$ cat config.mk
export PLATFORM = ihp-sg13g2
export DESIGN_NAME = ps_rr_arb
export DESIGN_NICKNAME = d
export VERILOG_FILES = /design/src/rtl/ps_arb_pkg.sv /design/src/rtl/ps_rr_arb_prio_tree.sv /design/src/rtl/ps_rr_arb.sv
export SDC_FILE = /design/constraint.sdc
export NUM_CORES = 1
export LEC_CHECK = 0
export BUFFER_PORTS_ARGS = -buffer_cell sg13g2_buf_2
export CORE_MARGIN = 25
export CORE_UTILIZATION = 50
export CTS_CLUSTER_DIAMETER = 120
export DETAILED_ROUTE_END_ITERATION = 16
export PLACE_DENSITY = 0.78
export SLEW_MARGIN = 30
export SYNTH_ARGS = -nofsm -noshare
export SYNTH_HDL_FRONTEND = slang
export SYNTH_HIERARCHICAL = 1
export SYNTH_SLANG_ARGS = --single-unit
$ cat constraint.sdc
create_clock -name clock_i -period 2.55 [get_ports clock_i]
set_input_delay 0.1275 -clock clock_i [delete_from_list [all_inputs] [get_ports clock_i]]
set_output_delay 0.1275 -clock clock_i [all_outputs]
set_load 0.02 [all_outputs]
$ cat src/rtl/ps_arb_pkg.sv
// Shared types and helpers for the priority-select round-robin arbiter.
package ps_arb_pkg;

    localparam int PS_N     = 8;
    localparam int PS_IDX_W = $clog2(PS_N);

    typedef logic [PS_N-1:0]     ps_req_t;
    typedef logic [PS_IDX_W-1:0] ps_idx_t;

    function automatic ps_idx_t onehot2bin(input ps_req_t oh);
        ps_idx_t idx;
        idx = '0;
        for (int i = 0; i < PS_N; i++) begin
            if (oh[i]) begin
                idx = idx | ps_idx_t'(i);
            end
        end
        return idx;
    endfunction

endpackage

$ cat src/rtl/ps_rr_arb_prio_tree.sv
// Fixed lowest-index-first selector built from a tree of 2:1 direction cells.
module ps_prio_tree
    import ps_arb_pkg::*;
#(
    parameter int N = PS_N
) (
    input  logic [N-1:0] req_i,
    output logic [N-1:0] gnt_o,
    output logic         req_up_o
);

    localparam int  LV  = $clog2(N);
    localparam logic EN  = 1'b1;
    localparam logic SEL = 1'b1;

    // Level 0 is the root, level LV holds the leaves.
    for (genvar l = 0; l <= LV; l++) begin : g_lvl
        logic [(1<<l)-1:0] up;
        logic [(1<<l)-1:0] dn;

        if (l == LV) begin : g_leaf
            assign up = req_i;
        end else begin : g_node
            for (genvar j = 0; j < (1<<l); j++) begin : g_cell
                assign up[j] = g_lvl[l+1].up[2*j] | g_lvl[l+1].up[2*j+1];
            end
        end

        if (l == 0) begin : g_root
            assign dn = EN;
        end else begin : g_kid
            for (genvar j = 0; j < (1<<l); j++) begin : g_cell
                if (j % 2 == 0) begin : g_lo
                    assign dn[j] = g_lvl[l-1].dn[j/2] & up[j]
                                 & (SEL | ~up[j+1]);
                end else begin : g_hi
                    assign dn[j] = g_lvl[l-1].dn[j/2] & up[j]
                                 & (~SEL | ~up[j-1]);
                end
            end
        end
    end

    assign gnt_o    = g_lvl[LV].dn;
    assign req_up_o = g_lvl[0].up[0];

endmodule

$ cat src/rtl/ps_rr_arb.sv
// Registered round-robin arbiter with valid/ready grant output.
module ps_rr_arb
    import ps_arb_pkg::*;
#(
    parameter int N     = PS_N,
    parameter int IDX_W = $clog2(N)
) (
    input  logic             clock_i,
    input  logic             reset_ni,
    input  logic             en_i,
    input  logic [N-1:0]     req_i,
    input  logic             gnt_ready_i,
    output logic             gnt_valid_o,
    output logic [N-1:0]     gnt_o,
    output logic [IDX_W-1:0] gnt_idx_o,
    output logic             req_up_o,
    output logic [IDX_W-1:0] ptr_o
);

    logic [N-1:0]     gnt_q, gnt_d;
    logic [IDX_W-1:0] idx_q, idx_d;
    logic [IDX_W-1:0] ptr_q, ptr_d;
    logic             valid_q, valid_d;

    logic [IDX_W-1:0] sel_ptr;
    logic [N-1:0]     hi_mask, req_hi;
    logic [N-1:0]     win_hi, win_lo, win;
    logic             hi_any, up_lo;
    logic             fire, load;
    ps_idx_t          win_bin;

    // A new load only happens with an empty register or alongside the fire
    // of the held grant, so rotate past the held grant to keep 1 grant/cycle fair.
    assign sel_ptr = valid_q ? idx_q : ptr_q;

    always_comb begin
        hi_mask = '0;
        for (int i = 0; i < N; i++) begin
            hi_mask[i] = (i > int'(sel_ptr));
        end
    end

    assign req_hi = req_i & hi_mask;

    ps_prio_tree #(.N(N)) u_hi (
        .req_i   (req_hi),
        .gnt_o   (win_hi),
        .req_up_o(hi_any)
    );

    ps_prio_tree #(.N(N)) u_lo (
        .req_i   (req_i),
        .gnt_o   (win_lo),
        .req_up_o(up_lo)
    );

    assign win     = hi_any ? win_hi : win_lo;
    assign win_bin = onehot2bin(ps_req_t'(win));

    assign fire = valid_q & gnt_ready_i;
    assign load = en_i & up_lo & (~valid_q | gnt_ready_i);

    always_comb begin
        gnt_d   = gnt_q;
        idx_d   = idx_q;
        valid_d = valid_q;
        ptr_d   = ptr_q;
        if (load) begin
            gnt_d   = win;
            idx_d   = IDX_W'(win_bin);
            valid_d = 1'b1;
        end else if (fire) begin
            gnt_d   = '0;
            idx_d   = '0;
            valid_d = 1'b0;
        end
        if (fire) begin
            ptr_d = idx_q;
        end
    end

    always_ff @(posedge clock_i or negedge reset_ni) begin
        if (!reset_ni) begin
            gnt_q   <= '0;
            idx_q   <= '0;
            valid_q <= 1'b0;
            ptr_q   <= IDX_W'(N-1);
        end else begin
            gnt_q   <= gnt_d;
            idx_q   <= idx_d;
            valid_q <= valid_d;
            ptr_q   <= ptr_d;
        end
    end

    assign gnt_valid_o = valid_q;
    assign gnt_o       = gnt_q;
    assign gnt_idx_o   = idx_q;
    assign ptr_o       = ptr_q;
    assign req_up_o    = up_lo;

endmodule

==> out/results.tsv, run 1 <==
metric	value	unit
status	complete, no violations	
pins over their fanout limit	0	
CTS tree	built	
final worst-path cycle share	0.738	
drt first pass iters	4	
Startpoint Class	flip-flop	
clk_skew	2.98	ps
Yosys reg bits	15	
Tapcells	0	
total grt overflow	0	
Die H	113	µm
Non-Filler Instances	183	
Max Cap Viol	0	
DRT Wirelength	4.09	mm
post-synth top area share	0.368	
kind of critical path	flip-flop to flip-flop	
ratio of cells with drive above 1 in the final layout	0.230	
Final min period	1880	ps
Die Footprint	12800	µm²
synthesized area per cell	13.8	µm²
number of H-tree levels	2	
hold_buf cts	0	
LEAKAGE	102	nW
Final Hold Viols	0	
area leader, netlist	dfrbpq_1	
total power	624	µW
Setup TNS	0	ps
Initial Utilization	0.530	
io pins	28	
WP data arrival	1920	ps
max-slew violations	0	
Core ar.	3770	µm²
largest net degree at the start of global routing	9	
DRT iter0 DRCs	116	
Filler cells	219	
commonest non-fill, non-tap cell in the layout	buf_2	
Worst Path Required	2590	ps
Routed Antenna Nets	0	
total CTS buffers	5	
Vias	1058	
Port Buffer Count	27	
sequential area share after synthesis	0.368	
vias in the first global route	1061	
clk sinks	15	
Netlist Area Pre-Place	2000	µm²
fmax	531	MHz
synthesized instance count	145	
DIE WIDTH	113	µm
first-pass GRT wire length	6.72	mm
Tot GR Track Use	0.0478	
vias per cell	5.78	
std cell rows	16	
# resized after CTS	0	
Crit Path Max Fanout	8	
Clock Latency Late Sink	170	ps
setup bufs post-CTS	0	
DP Cell Count	177	
library cells used by synthesis	25	
Worst IR Drop VDD	0.932	mV
Worst-path clk slew	50	ps
Worst setup EP type	flip-flop	
top cells by area, synth	dfrbpq_1 (37%), nand2_1 (6.5%), a21oi_1 (6.4%), nor2b_1 (6.4%), o21ai_1 (6.4%)	
most frequent cells in the layout	buf_2 (32), nand2_1 (18), dfrbpq_1 (15)	
Slew @ Worst Pin	295	ps
final setup vio count	0	
WL/cell	22.3	µm
yosys warns	5	
unrepaired setup endpoints after global routing	no	
CTS root buf	buf_2	
antenna violations before repair	0	
ANT cells	0	
maximum clock path buffer count	2	
Routability Congestion	0.497	
# nets final	196	
Slew HR	0.882	
DRC	0	
area grow syn2layout	13.4	%
DP HPWL	3.49	mm
HP Class	input pin to flip-flop	
pwr/cell area	275	nW/µm²
[per-stage QoR]
stage	utilization	setup WS, ps	hold slack, ps	area [µm²]
2_1_floorplan	-	1010	225	2040
3_3_place_gp	0.588	777	273	2220
3_5_place_dp	0.588	700	277	2220
4_1_cts	0.601	674	138	2270
5_1_grt	0.601	443	138	2270
6_report	0.601	669	147	2270
[kinds of logic (layout without fill, tap and decap cells)]
| kind of cell | after synthesis | count (layout) | share of synthesized area |
|---|---|---|---|
| other | 1 | 6 | 0.00363 |
| AND/OR/NAND/NOR | 80 | 80 | 0.395 |
| flip-flops | 15 | 15 | 0.368 |
| buffers and inverters | 18 | 51 | 0.0871 |
| AO/OA/AOI/OAI | 31 | 31 | 0.147 |
[where the power goes]
group / switching [mW] / internal (mW)
Clock: 0.0474 / 0.0398
Sequential: 0.0208 / 0.359
Combinational: 0.0941 / 0.0630
[cells in the mapped netlist]
cell type and number:
nor2_1 9, nor4_1 7, a21oi_2 1, nor3_1 8, nor4_2 5, and3_1 2
and2_1 4, buf_4 2, nand3_1 1, nand3b_1 1, or4_2 2, tielo 1
and2_2 1, a21oi_1 14, inv_1 11, a21o_1 2, nand2b_1 5, nand2_2 1
nor2b_1 14, nand2_1 18, buf_8 3, buf_1 2, dfrbpq_1 15, o21ai_1 14
or3_1 2
[worst max-delay path, cell delays in order (launching register included)]
cell and delay [ps]:
dfrbpq_1 250, buf_1 180, nor3_1 60, a21o_1 120, and3_1 120, nor4_1 190, nand2_1 100, buf_1 150
buf_1 170, buf_1 160, nor2b_1 80, a21oi_1 60, o21ai_1 100
[final cells by class]
| cell class | instances | area, µm² | area share |
|---|---|---|---|
| multi-input combinational | 111 | 1080 | 0.478 |
| sequential | 15 | 735 | 0.324 |
| timing repair buffer | 34 | 296 | 0.130 |
| inverter | 11 | 59.9 | 0.0264 |
| clock buffer | 5 | 45.4 | 0.0200 |
| tie | 6 | 43.5 | 0.0192 |
| clock inverter | 1 | 5.44 | 0.00240 |
[sequential cells by signal (all words and copies together) (netlist names)]
| register | count |
|---|---|
| gnt_idx_o | 3 |
| gnt_o | 8 |
| gnt_valid_o | 1 |
| ptr_o | 3 |
[worst paths after layout]
kind | startpoint | to | slack, ps | cells after the start
worst min register to register | gnt_o[5] | gnt_o[5] | 280 | 2
worst max register to register | gnt_valid_o | gnt_o[7] | 670 | 12
worst max-delay path | gnt_valid_o | gnt_o[7] | 670 | 12
worst min-delay path | en_i | gnt_valid_o | 150 | 3
min in group asynchronous | reset_ni | gnt_o[1] | 200 | 1
max in group asynchronous | reset_ni | ptr_o[1] | 2070 | 2
[routing by layer]
layer / vias to the layer above / wire (µm) / GRT usage
Metal1: 574 / - / -
Metal2: 461 / 2180 / 0.128
Metal3: 23 / 1780 / 0.0702
Metal4: 0 / 128 / 0
Metal5: - / 0 / 0
Note: power is estimated with default switching activity, not from simulation.
==> run 2: changes to the inputs <==
==> constraint.sdc (replaced) <==
create_clock -name clock_i -period 1.75 [get_ports clock_i]
set_input_delay 0.0875 -clock clock_i [delete_from_list [all_inputs] [get_ports clock_i]]
set_output_delay 0.0875 -clock clock_i [all_outputs]
set_load 0.02 [all_outputs]
==> run 2 against run 1 <==
Net effect:
- setup slack got worse by 470 ps
- sequential share of layout area fell by 0.41 points
- final cell count grew 1.6%
- sequential power increased by 46%
- count of clock-buffer cells in the layout unchanged
- clock power rose by 56%
- critical path depth down 1
- clock skew up 6.8 ps
- highest routed layer unchanged
==> out/results.tsv, run 2 (same netlist as run 1, synthesis figures left out) <==
metric	value	unit	change
largest net degree at the start of global routing	9		unchanged
antenna violations before repair	0		unchanged
WL/cell	22.0	µm	was 22.3 µm
maximum clock path buffer count	2		unchanged
pins over their fanout limit	0		unchanged
LEAKAGE	100	nW	was 102 nW
kind of critical path	flip-flop to flip-flop		unchanged
final worst-path cycle share	0.888		was 0.738
Clock Latency Late Sink	180	ps	was 170 ps
Startpoint Class	flip-flop		unchanged
WP data arrival	1600	ps	was 1920 ps
combinational cell fraction of total power	0.252		about the same
Critical Path Sink	gnt_o[7]		unchanged
area grow syn2layout	15.2	%	was 13.4%
Core ar.	3770	µm²	unchanged
max-slew violations	0		unchanged
hold_buf cts	0		unchanged
Reg-to-Reg Start	gnt_valid_o		unchanged
DRT iter0 DRCs	108		was 116
min-delay src	en_i		unchanged
Tapcells	0		unchanged
io pins	28		unchanged
R2R Path End	gnt_o[7]		unchanged
Final Hold Viols	0		unchanged
Routed Antenna Nets	0		unchanged
Filler cells	216		was 219
Die Footprint	12800	µm²	unchanged
ratio of cells with drive above 1 in the final layout	0.237		was 0.230
# resized after CTS	0		unchanged
FF-to-FF setup slack	200	ps	was 670 ps
status	complete, no violations		unchanged
CP Launch Point	gnt_valid_o		unchanged
Slew @ Worst Pin	344	ps	was 295 ps
CTS tree	built		unchanged
DP HPWL	3.39	mm	was 3.49 mm
Setup TNS	0	ps	unchanged
first-pass GRT wire length	6.39	mm	was 6.72 mm
total grt overflow	0		unchanged
DRC	0		unchanged
switching power total	250	µW	was 162 µW
clk_skew	9.76	ps	was 2.98 ps
Die H	113	µm	unchanged
DRT Wirelength	4.10	mm	was 4.09 mm
Slew HR	0.863		was 0.882
fmax	644	MHz	was 531 MHz
Initial Utilization	0.530		unchanged
R2R depth	11		was 12
sw frac	0.270		was 0.260
Final min period	1550	ps	was 1880 ps
commonest non-fill, non-tap cell in the layout	buf_2		unchanged
Crit Path Max Fanout	8		unchanged
drt first pass iters	4		unchanged
max reg flops	8		unchanged
Worst setup EP type	flip-flop		unchanged
Seq pwr share	0.600		was 0.609
Max Cap Viol	0		unchanged
Vias	1079		was 1058
Worst IR Drop VDD	2.31	mV	was 0.932 mV
most frequent cells in the layout	buf_2 (32), nand2_1 (18)		was buf_2 (32), nand2_1 (18), dfrbpq_1 (15)
total CTS buffers	5		unchanged
final setup vio count	0		unchanged
Tot GR Track Use	0.0464		was 0.0478
setup bufs post-CTS	0		unchanged
total power	926	µW	was 624 µW
Routability Congestion	0.496		was 0.497
ANT cells	0		unchanged
clk sinks	15		unchanged
std cell rows	16		unchanged
Port Buffer Count	27		unchanged
CTS root buf	buf_2		unchanged
HP Class	input pin to flip-flop		unchanged
# nets final	199		was 196
DIE WIDTH	113	µm	unchanged
Worst-path clk slew	60	ps	was 50 ps
number of H-tree levels	2		unchanged
Worst Path Required	1800	ps	was 2590 ps
vias per cell	5.80		was 5.78
fin util	0.610		was 0.601
unrepaired setup endpoints after global routing	no		unchanged
power share of the clock group	0.147		was 0.140
Hold Slack	92.2	ps	was 147 ps
pwr/cell area	402	nW/µm²	was 275 nW/µm²
P_int	676	µW	was 462 µW
vias in the first global route	1041		was 1061
[run 2: cell types whose count changed in the layout (fill, tap and decap cells not counted)]
cell / change
nor4_1: -1
dfrbpq_1: -1
buf_1: +3
dfrbpq_2: +1
nor4_2: +1
[run 2: area by class of cell]
class	instances	area (µm²)	share of cell area
Sequential cell	15	737	0.320
Multi-Input combinational cell	111	1090	0.475
Inverter	11	59.9	0.0260
Clock inverter	1	5.44	0.00236
Tie cell	6	43.5	0.0189
Clock buffer	5	45.4	0.0197
Timing Repair Buffer	37	318	0.138
[run 2: how the worst min path moves through the flow]
stage | end | cells past startpoint
floorplan | gnt_idx_o[0] | 0
global placement | gnt_o[4] | 2
detailed placement | gnt_valid_o | 3
CTS | gnt_valid_o | 3
global route | gnt_valid_o | 3
finish | gnt_valid_o | 3
[run 2: per-layer routing]
metal | wire (µm) | global-route usage | part of all wire
Metal5 | 0 | 0 | 0
Metal4 | 166 | 0.00264 | 0.040
Metal3 | 1850 | 0.0730 | 0.45
Metal2 | 2090 | 0.115 | 0.51
[run 2: metrics by stage]
stage / setup slack, ps / area (µm²) / cells
after detailed placement: 119 / 2240 / 180
after global routing: 45.7 / 2300 / 186
after floorplan: 213 / 2040 / 150
final: 197 / 2300 / 186
after global placement: 221 / 2240 / 180
after CTS: 110 / 2290 / 186
[run 2: critical path, cell delays in order, from the launching register on]
cell and delay (ps):
dfrbpq_2 220, buf_1 110, nor2_1 80, a21oi_1 70
and2_1 160, nor4_1 170, nand2_1 140, buf_1 130
buf_1 130, nor2b_1 70, a21oi_1 50, o21ai_1 90
[run 2: power groups by stage]
stage                     clock network [mW]  logic, mW  registers (mW)
after floorplan                            0      0.140           0.570
after global placement                     0      0.226           0.559
after detailed placement                   0      0.233           0.561
after CTS                              0.140      0.233           0.555
after global routing                   0.153      0.259           0.562
final                                  0.136      0.234           0.556
==> run 3: changes to the inputs <==
--- a/config.mk
+++ b/config.mk
@@ -6,7 +6,7 @@
 export NUM_CORES = 1
 export LEC_CHECK = 0
 export BUFFER_PORTS_ARGS = -buffer_cell sg13g2_buf_2
-export CORE_MARGIN = 25
+export CORE_MARGIN = 22
 export CORE_UTILIZATION = 50
 export CTS_CLUSTER_DIAMETER = 120
 export DETAILED_ROUTE_END_ITERATION = 16
==> run 3 against run 2 <==
Net effect:
- routed wire length fell by 1.8%
- setup slack worse by 40 ps
- fmax decreased by 2.5%
- sequential power hardly changed
- hold slack worse by 2.2 ps
- non-clock buffer count is 1 lower
- critical path type unchanged
- register-to-register slack worse by 40 ps
- combinational power barely moved
- critical endpoint is now gnt_o[2]
==> out/results.tsv, run 3 (same netlist as run 1, synthesis figures left out) <==
metric	value	unit	change
status	complete, no violations		unchanged
fin area	2310	µm²	was 2300 µm²
unrepaired setup endpoints after global routing	no		unchanged
Setup TNS	0	ps	unchanged
Vias	1064		was 1079
total grt overflow	0		unchanged
routed wl Metal3	1.78	mm	was 1.85 mm
most frequent cells in the layout	buf_2 (33), nand2_1 (17), dfrbpq_1 (15)		was buf_2 (32), nand2_1 (18)
HP Class	input pin to flip-flop		unchanged
kind of critical path	flip-flop to flip-flop		unchanged
Initial Utilization	0.526		was 0.530
Worst Path Required	1800	ps	about the same
setup ws final	157	ps	was 197 ps
maximum clock path buffer count	2		unchanged
Slew @ Worst Pin	299	ps	was 344 ps
Port Buffer Count	27		unchanged
CTS root buf	buf_2		unchanged
commonest non-fill, non-tap cell in the layout	buf_2		unchanged
vias per cell	5.75		was 5.80
Routability Congestion	0.493		was 0.496
area grow syn2layout	15.5	%	was 15.2%
DRC	0		unchanged
CTS tree	built		unchanged
Tot GR Track Use	0.0546		was 0.0464
Routed Antenna Nets	0		unchanged
DRT iter0 DRCs	74		was 108
Metal4 wire len	93	µm	was 166 µm
Crit Path Max Fanout	7		was 8
io pins	28		unchanged
total CTS buffers	5		unchanged
total power	927	µW	was 926 µW
Slew HR	0.881		was 0.863
DP Cell Count	179		was 180
pins over their fanout limit	0		unchanged
WL/cell	21.8	µm	was 22.0 µm
vias in the first global route	1131		was 1041
hold_buf cts	0		unchanged
WP data arrival	1640	ps	was 1600 ps
Hold Slack	90.0	ps	was 92.2 ps
DRT Wirelength	4.03	mm	was 4.10 mm
Non-Filler Instances	185		was 186
Tapcells	0		unchanged
Setup WS pre-CTS	29.2	ps	was 119 ps
max-slew violations	0		unchanged
fin util	0.607		was 0.610
first-pass GRT wire length	6.69	mm	was 6.39 mm
uppermost routed layer	Metal4		unchanged
clk sinks	15		unchanged
Seq pwr share	0.600		about the same
Die H	107	µm	was 113 µm
DIE WIDTH	107	µm	was 113 µm
fmax	628	MHz	was 644 MHz
antenna violations before repair	0		unchanged
final setup vio count	0		unchanged
Core ar.	3800	µm²	was 3770 µm²
pwr/cell area	401	nW/µm²	was 402 nW/µm²
Die Footprint	11500	µm²	was 12800 µm²
Clock Latency Late Sink	180	ps	about the same
std cell rows	16		unchanged
largest net degree at the start of global routing	9		unchanged
drt first pass iters	4		unchanged
ratio of cells with drive above 1 in the final layout	0.249		was 0.237
sw frac	0.271		was 0.270
Worst-path clk slew	50	ps	was 60 ps
LEAKAGE	100	nW	about the same
combinational cell fraction of total power	0.255		was 0.252
Area after DPL	2230	µm²	was 2240 µm²
P_int	676	µW	about the same
Metal2 Wirelength	2.15	mm	was 2.09 mm
ANT cells	0		unchanged
max reg flops	8		unchanged
Filler cells	223		was 216
DP HPWL	3.34	mm	was 3.39 mm
final worst-path cycle share	0.910		was 0.888
Worst IR Drop VDD	3.17	mV	was 2.31 mV
Final Hold Viols	0		unchanged
switching power total	251	µW	was 250 µW
Final min period	1590	ps	was 1550 ps
Startpoint Class	flip-flop		unchanged
clk_skew	8.98	ps	was 9.76 ps
Max Cap Viol	0		unchanged
Worst setup EP type	flip-flop		unchanged
# nets final	198		was 199
power share of the clock group	0.145		was 0.147
number of H-tree levels	2		unchanged
[run 3: cell types whose count changed in the layout (fill, tap and decap cells not counted)]
| cell | change |
|---|---|
| buf_2 | +1 |
| dfrbpq_1 | +1 |
| nor4_1 | -1 |
| nor4_2 | +1 |
| buf_1 | -2 |
| nand2_1 | -1 |
| nand2_2 | +1 |
| dfrbpq_2 | -1 |
[run 3: worst paths after layout]
kind	endpoint	from	depth (start not counted)	slack, ps
min in group asynchronous	ptr_o[0]	reset_ni	1	150
worst max register to register	gnt_o[2]	gnt_valid_o	10	160
worst min register to register	gnt_o[7]	gnt_o[7]	2	280
max in group asynchronous	gnt_o[4]	reset_ni	2	1300
worst min-delay path	gnt_valid_o	en_i	3	90
worst max-delay path	gnt_o[2]	gnt_valid_o	10	160
[run 3: what timing repair did]
item | 4_1_cts | 5_1_grt
setup buffers | 0 | 0
gates resized for setup | 0 | 4
setup endpoints to repair | 0 | 11
[run 3: worst max-delay path, cell delays in order (launching register included)]
cell and delay, ps:
dfrbpq_1 250, buf_2 140, a21oi_1 110, and2_1 170
nor4_2 180, nand2_2 140, buf_1 130, buf_1 130
nor2b_1 70, a21oi_1 50, o21ai_1 100
[run 3: final cells by class]
cell class | count | area (µm²) | area share
Inverter | 11 | 59.9 | 0.0259
Clock buffer | 5 | 45.4 | 0.0196
Tie cell | 6 | 43.5 | 0.0189
Sequential cell | 15 | 735 | 0.318
Clock inverter | 1 | 5.44 | 0.00236
Multi-Input combinational cell | 111 | 1110 | 0.480
Timing Repair Buffer | 36 | 312 | 0.135
[run 3: per-layer routing]
metal / track usage / vias to the layer above
Metal5: 0 / -
Metal4: 0 / 0
Metal3: 0.0835 / 21
Metal2: 0.143 / 464
Metal1: - / 579
[run 3: power groups by stage]
stage	Clock [mW]	Combinational (mW)	Sequential, mW
2_1_floorplan	0	0.140	0.570
3_3_place_gp	0	0.226	0.559
3_5_place_dp	0	0.231	0.562
4_1_cts	0.136	0.232	0.556
5_1_grt	0.150	0.262	0.562
6_report	0.135	0.236	0.556
